### src/rtl/mem_pkg.sv
// Shared memory-request types and limits for the single-port RAM controller.
package mem_pkg;

  localparam int unsigned MaxReadLatency = 4;

  // Default bus widths used by the request struct.
  localparam int unsigned MemAddrWidth = 32;
  localparam int unsigned MemDataWidth = 32;

  typedef struct packed {
    logic                    we;
    logic [MemAddrWidth-1:0] addr;
    logic [MemDataWidth-1:0] wdata;
  } mem_req_t;

  // Response buffer depth needed to sustain one read per cycle.
  function automatic int unsigned resp_depth(int unsigned read_latency);
    return read_latency + 2;
  endfunction

endpackage

### src/rtl/fifo_sync.sv
// Synchronous FIFO with output taken from storage registers (no push-to-pop bypass).
module fifo_sync #(
  parameter int unsigned Depth = 4,
  parameter int unsigned Width = 32
) (
  input  logic             clk,
  input  logic             rst,
  input  logic             push,
  input  logic [Width-1:0] push_data,
  input  logic             pop,
  output logic             out_valid,
  output logic [Width-1:0] out_data
);

  localparam int unsigned PtrW = (Depth > 1) ? $clog2(Depth) : 1;
  localparam int unsigned CntW = $clog2(Depth + 1);

  logic [Width-1:0] mem_q [Depth];
  logic [PtrW-1:0]  wptr_q, wptr_d;
  logic [PtrW-1:0]  rptr_q, rptr_d;
  logic [CntW-1:0]  cnt_q, cnt_d;
  logic             do_push, do_pop;

  function automatic logic [PtrW-1:0] next_ptr(logic [PtrW-1:0] p);
    return (p == PtrW'(Depth - 1)) ? '0 : p + PtrW'(1);
  endfunction

  assign do_push   = push & (cnt_q != CntW'(Depth));
  assign do_pop    = pop & (cnt_q != '0);
  assign out_valid = (cnt_q != '0);
  assign out_data  = mem_q[rptr_q];

  // Next pointer and occupancy values.
  always_comb begin
    wptr_d = do_push ? next_ptr(wptr_q) : wptr_q;
    rptr_d = do_pop ? next_ptr(rptr_q) : rptr_q;
    cnt_d  = cnt_q;
    unique case ({do_push, do_pop})
      2'b10:   cnt_d = cnt_q + CntW'(1);
      2'b01:   cnt_d = cnt_q - CntW'(1);
      default: cnt_d = cnt_q;
    endcase
  end

  // Pointer and occupancy registers.
  always_ff @(posedge clk) begin
    if (rst) begin
      wptr_q <= '0;
      rptr_q <= '0;
      cnt_q  <= '0;
    end else begin
      wptr_q <= wptr_d;
      rptr_q <= rptr_d;
      cnt_q  <= cnt_d;
    end
  end

  // Storage array; contents need no reset since occupancy gates visibility.
  always_ff @(posedge clk) begin
    if (do_push) mem_q[wptr_q] <= push_data;
  end

endmodule

### src/rtl/spram_port_ctrl.sv
// Request/response front end for a single-port RAM with fixed read latency.
// Reads are credit-limited so every response always has a buffer slot.
module spram_port_ctrl
  import mem_pkg::*;
#(
  parameter int unsigned AddrBusWidth = 32,
  parameter int unsigned DataBusWidth = 32,
  parameter int unsigned ReadLatency  = 1
) (
  input  logic                    clk,
  input  logic                    rst,
  input  logic                    req_valid,
  output logic                    req_ready,
  input  logic                    req_we,
  input  logic [AddrBusWidth-1:0] req_addr,
  input  logic [DataBusWidth-1:0] req_wdata,
  output logic                    resp_valid,
  input  logic                    resp_ready,
  output logic [DataBusWidth-1:0] resp_data,
  output logic                    mem_re,
  output logic                    mem_we,
  output logic [AddrBusWidth-1:0] mem_addr,
  output logic [DataBusWidth-1:0] mem_wdata,
  input  logic [DataBusWidth-1:0] mem_rdata,
  output logic                    busy
);

  localparam int unsigned RespDepth = resp_depth(ReadLatency);
  localparam int unsigned CreditW   = $clog2(RespDepth + 1);

  if (ReadLatency > MaxReadLatency) begin : g_bad_latency
    $error("spram_port_ctrl: ReadLatency must be in 0..4");
  end

  logic               credit_ok;
  logic [CreditW-1:0] credit_q, credit_d;
  logic               accept;
  logic               trk_exit;
  logic               inflight_any;
  logic               fifo_valid;
  logic               pop;

  // Writes never need a response slot, so only reads are credit-gated.
  assign credit_ok = (credit_q < CreditW'(RespDepth));
  assign req_ready = ~rst & (req_we | credit_ok);
  assign accept    = req_valid & req_ready;

  assign mem_re    = accept & ~req_we;
  assign mem_we    = accept & req_we;
  assign mem_addr  = req_addr;
  assign mem_wdata = req_wdata;

  if (ReadLatency == 0) begin : g_no_trk
    // Zero-latency RAM: data is on mem_rdata in the accept cycle itself.
    assign trk_exit     = mem_re;
    assign inflight_any = 1'b0;
  end else begin : g_trk
    logic [ReadLatency-1:0] trk_q, trk_d;

    // Shift the read-valid marker one stage per cycle.
    always_comb begin
      trk_d    = '0;
      trk_d[0] = mem_re;
      for (int unsigned i = 1; i < ReadLatency; i++) begin
        trk_d[i] = trk_q[i-1];
      end
    end

    // Tracker register; reset discards any reads still in flight.
    always_ff @(posedge clk) begin
      if (rst) trk_q <= '0;
      else     trk_q <= trk_d;
    end

    assign trk_exit     = trk_q[ReadLatency-1];
    assign inflight_any = |trk_q;
  end

  assign resp_valid = fifo_valid & ~rst;
  assign pop        = resp_valid & resp_ready;
  assign busy       = ~rst & (inflight_any | resp_valid);

  // Credits count reads issued but not yet consumed.
  always_comb begin
    credit_d = credit_q;
    unique case ({mem_re, pop})
      2'b10:   credit_d = credit_q + CreditW'(1);
      2'b01:   credit_d = credit_q - CreditW'(1);
      default: credit_d = credit_q;
    endcase
  end

  // Credit counter register.
  always_ff @(posedge clk) begin
    if (rst) credit_q <= '0;
    else     credit_q <= credit_d;
  end

  fifo_sync #(
    .Depth(RespDepth),
    .Width(DataBusWidth)
  ) u_resp_fifo (
    .clk      (clk),
    .rst      (rst),
    .push     (trk_exit),
    .push_data(mem_rdata),
    .pop      (pop),
    .out_valid(fifo_valid),
    .out_data (resp_data)
  );

endmodule
### config.mk
export PLATFORM = ihp-sg13g2
export DESIGN_NAME = spram_port_ctrl
export DESIGN_NICKNAME = d
export VERILOG_FILES = /design/src/rtl/mem_pkg.sv /design/src/rtl/fifo_sync.sv /design/src/rtl/spram_port_ctrl.sv
export SDC_FILE = /design/constraint.sdc
export NUM_CORES = 1
export LEC_CHECK = 0
export BUFFER_PORTS_ARGS = -buffer_cell sg13g2_buf_2
export CORE_MARGIN = 20
export CORE_UTILIZATION = 35
export CTS_CLUSTER_SIZE = 4
export DETAILED_ROUTE_END_ITERATION = 10
export SLEW_MARGIN = 25
export SYNTH_ARGS = -nofsm -noshare
export SYNTH_HDL_FRONTEND = slang
export SYNTH_SLANG_ARGS = --single-unit
export TNS_END_PERCENT = 1
### constraint.sdc
create_clock -name clk -period 1.1 [get_ports clk]
set_clock_uncertainty 0.1 [all_clocks]
set_input_delay 0.22 -clock clk [delete_from_list [all_inputs] [get_ports clk]]
set_output_delay 0.22 -clock clk [all_outputs]
set_load 0.02 [all_outputs]
==> summary.txt <==
Clocking
  • Bufs on Longest Clock Path: 2
  • CTS clk-pin slew, worst paths: roughly 0.030 ns
  • Clk root buf: buf_8
  • Later-pin clock latency in the skew report: between 0.2 and 0.3 ns
  • Clk sinks: between 100 and 150
  • TritonCTS clock tree: built
  • CTS H-Tree Depth: 4
  • CTS Buf Count: 17

STA
  • Fmax: between 700 and 800 MHz
  • Max-slew headroom: 0.932
  • Worst Tran Pin Value: 0.169 ns
  • Final WS setup: -0.264 ns
  • WHS: 0.0283 ns
  • Fin crit share: 1.24
  • Fin. max-slew vios: 0
  • RSZ-0062 raised after global routing: true
  • Fin. Hold Viols: 0
  • Max-fanout violation count: 1
  • Tmin final: between 1 and 1.5 ns
  • Final Setup Violations: 35

Die
  • Core Region: 0.0261 mm2
  • Initial Util: 0.364
  • Rows: between 40 and 50
  • Die width: 205 um
  • Die area: around 0.042 mm2
  • Ports: 202
  • # Taps: 0
  • Die height: approximately 200 um

Power
  • Power Density: 926 mW/mm2
  • Comb pwr share: 0.123
  • Peak supply drop: between 10 and 15 mV
  • Sequential group share of total power: 0.573
  • Cell internal pwr: 8930 uW
  • Clock power share: 0.303
  • Leakage: a little under 1 uW
  • Net switching power: around 1900 uW
  • Switch share: 0.177

Layout
  • Area growth syn-to-layout: 23.7%
  • Share of cells above drive strength 1: 0.224
  • Post-layout net count: 740
  • Filler cells: ~1500
  • Non-filler cells, final: about 640
  • # diodes: 0
  • Most common cell after layout, fill and taps aside: tiehi
  • Commonest cells after routing, fill and taps aside: tiehi, dfrbpq_1, mux2_1

Global routing
  • Initial antenna violation count: 0
  • GR Util Metal2: 0.123
  • GRT Util Overall: 0.0530
  • Grt Metal3 use: 0.0902
  • Largest net degree at the start of global routing: 17
  • GRT Max-Usage Layer: Metal2
  • GRT Metal4 Usage: 0.00296
  • Number of global-route vias before repair: slightly below 4000
  • Total grt overflow: 0
  • First-pass GRT wire length: 25400 um

Yosys
  • Avg Cell Area, Syn: around 20 um2
  • Post-synthesis cell area: around 0.0095 mm2
  • Leading area contributor after synthesis: dfrbpq_1
  • Register area share after synthesis: 0.553
  • Post-synthesis register bit count: 107
  • Library cells used by synthesis: 27
  • Warnings, synthesis: 1
  • Synth area leaders: dfrbpq_1, mux2_1, buf_1, a21oi_1, o21ai_1
  • Mapped Cells: 479
  • Synth top area share: 0.553

Placement
  • Post-DP HPWL: about 13000 um
  • IO Port Bufs: 73
  • Placed cells: slightly above 600
  • Gpl congestion: between 0.5 and 0.6

Drt
  • Vias per cell: approximately 5.3
  • Via Count: roughly 3400
  • DR iter-0 viols: between 150 and 200
  • Drt drc: 0
  • Final wirelength: between 15000 and 20000 um
  • Final ANT Viol Nets: 0
  • Drt pass-1 iters: 4
  • Post-DR wirelength/cell: 25.3 um

Worst setup path
  • Flop2flop setup slack: around 0.020 ns
  • Critical path arrival: between 1 and 1.5 ns
  • Crit start category: flop
  • WP data required: 0.78 ns
  • Crit. End Element: output pin
  • Critical setup path kind: reg2out
  • Worst Path Max Fanout: 7

Outcome
  • Failing checks: fanout limit, setup timing
  • Status: complete, but fails checks

Worst hold path
  • HP Class: in2reg

Run
  • MaxCap Viol Count: 0
-- power by group through the flow --
stage	clock, uW	combinational (uW)	sequential, uW
2_1_floorplan	0	1030	6190
3_3_place_gp	0	1300	6240
3_5_place_dp	0	1320	6270
4_1_cts	3380	1340	6230
5_1_grt	3510	1480	6280
6_report	3290	1340	6220
-- final timing paths --
kind	cells past startpoint	start	to
setup reg to reg	6	g_trk.trk_q$_SDFF_PP0_	u_resp_fifo.mem_q[0][2]$_DFFE_PP_
hold reg to reg	1	u_resp_fifo.mem_q[0][29]$_DFFE_PP_	u_resp_fifo.mem_q[0][29]$_DFFE_PP_
setup / recovery	7	flop	resp_data[6]
hold / removal	3	req_valid	g_trk.trk_q$_SDFF_PP0_
-- Yosys cell counts --
cell type / count
a21o_1: 1
a21oi_1: 42
a21oi_2: 1
a22oi_1: 2
and2_1: 2
buf_1: 79
buf_16: 3
buf_2: 3
buf_4: 6
buf_8: 3
dfrbpq_1: 107
inv_1: 3
inv_2: 1
mux2_1: 97
nand2_1: 37
nand2b_1: 3
nand3_1: 1
nand3b_1: 2
nor2_1: 6
nor2b_1: 35
nor3_1: 3
nor4_1: 2
o21ai_1: 36
or2_1: 1
or3_1: 1
tiehi: 1
xnor2_1: 1
-- flip-flops by register name (all words and copies together), names as in the netlist, named ones only --
signal,count
credit_q,2
u_resp_fifo.cnt_q,2
u_resp_fifo.rptr_q,2
g_trk.trk_q,1
u_resp_fifo.wptr_q,2
u_resp_fifo.mem_q,96
-- timing repair --
item / in CTS / in global routing
hold endpoints to repair: 1 / 0
pin swaps: 1 / 5
hold buffers: 1 / 0
gates resized for setup: 16 / 18
setup buffers: 0 / 3
setup endpoints to repair: 39 / 86
-- per-layer routing --
metal | routed length (um) | vias up
Metal2 | 8690 | 1486
Metal1 | - | 1869
Metal3 | 7350 | 56
Metal4 | 227 | 2
Metal5 | 1 | -
-- stage by stage --
stage          area [um2]   util  TNS [ns]  total power (uW)  setup slack [ns]
6_report            11700  0.450     -7.05             10900            -0.264
5_1_grt             11700  0.450    -11.08             11300            -0.363
4_1_cts             11600  0.443     -8.05             10900            -0.295
3_5_place_dp        10700  0.410   -0.0155              7590           -0.0117
3_3_place_gp        10700  0.410         0              7540          0.000347
2_1_floorplan       10200      -         0              7220            0.0673
-- area by class of cell --
cell class / instances / area, um2 / share of cell area
multi-input combinational: 273 / 3330 / 0.284
timing repair buffer: 129 / 1570 / 0.134
clock inverter: 5 / 27.2 / 0.00232
sequential: 107 / 5250 / 0.448
clock buffer: 17 / 749 / 0.0639
tie: 107 / 777 / 0.0662
inverter: 4 / 23.6 / 0.00201
-- critical path, stage by stage (launching register included) --
cell and delay [ns]:
dfrbpq_2 0.20, buf_8 0.09, buf_16 0.08, buf_1 0.08, nor2b_1 0.06, a21oi_1 0.04, o21ai_1 0.09, buf_2 0.12
-- cells by family (layout without fill, tap and decap cells) --
logic type,after synthesis,in the layout,share of synthesized area
XOR/XNOR,1,1,0.00153
AO/OA/AOI/OAI,82,82,0.0798
other,1,107,0.000766
buffers and inverters,98,155,0.0969
multiplexers,97,97,0.186
AND/OR/NAND/NOR,93,93,0.0823
flip-flops,107,107,0.553
Power figures use the tool's default switching activity.
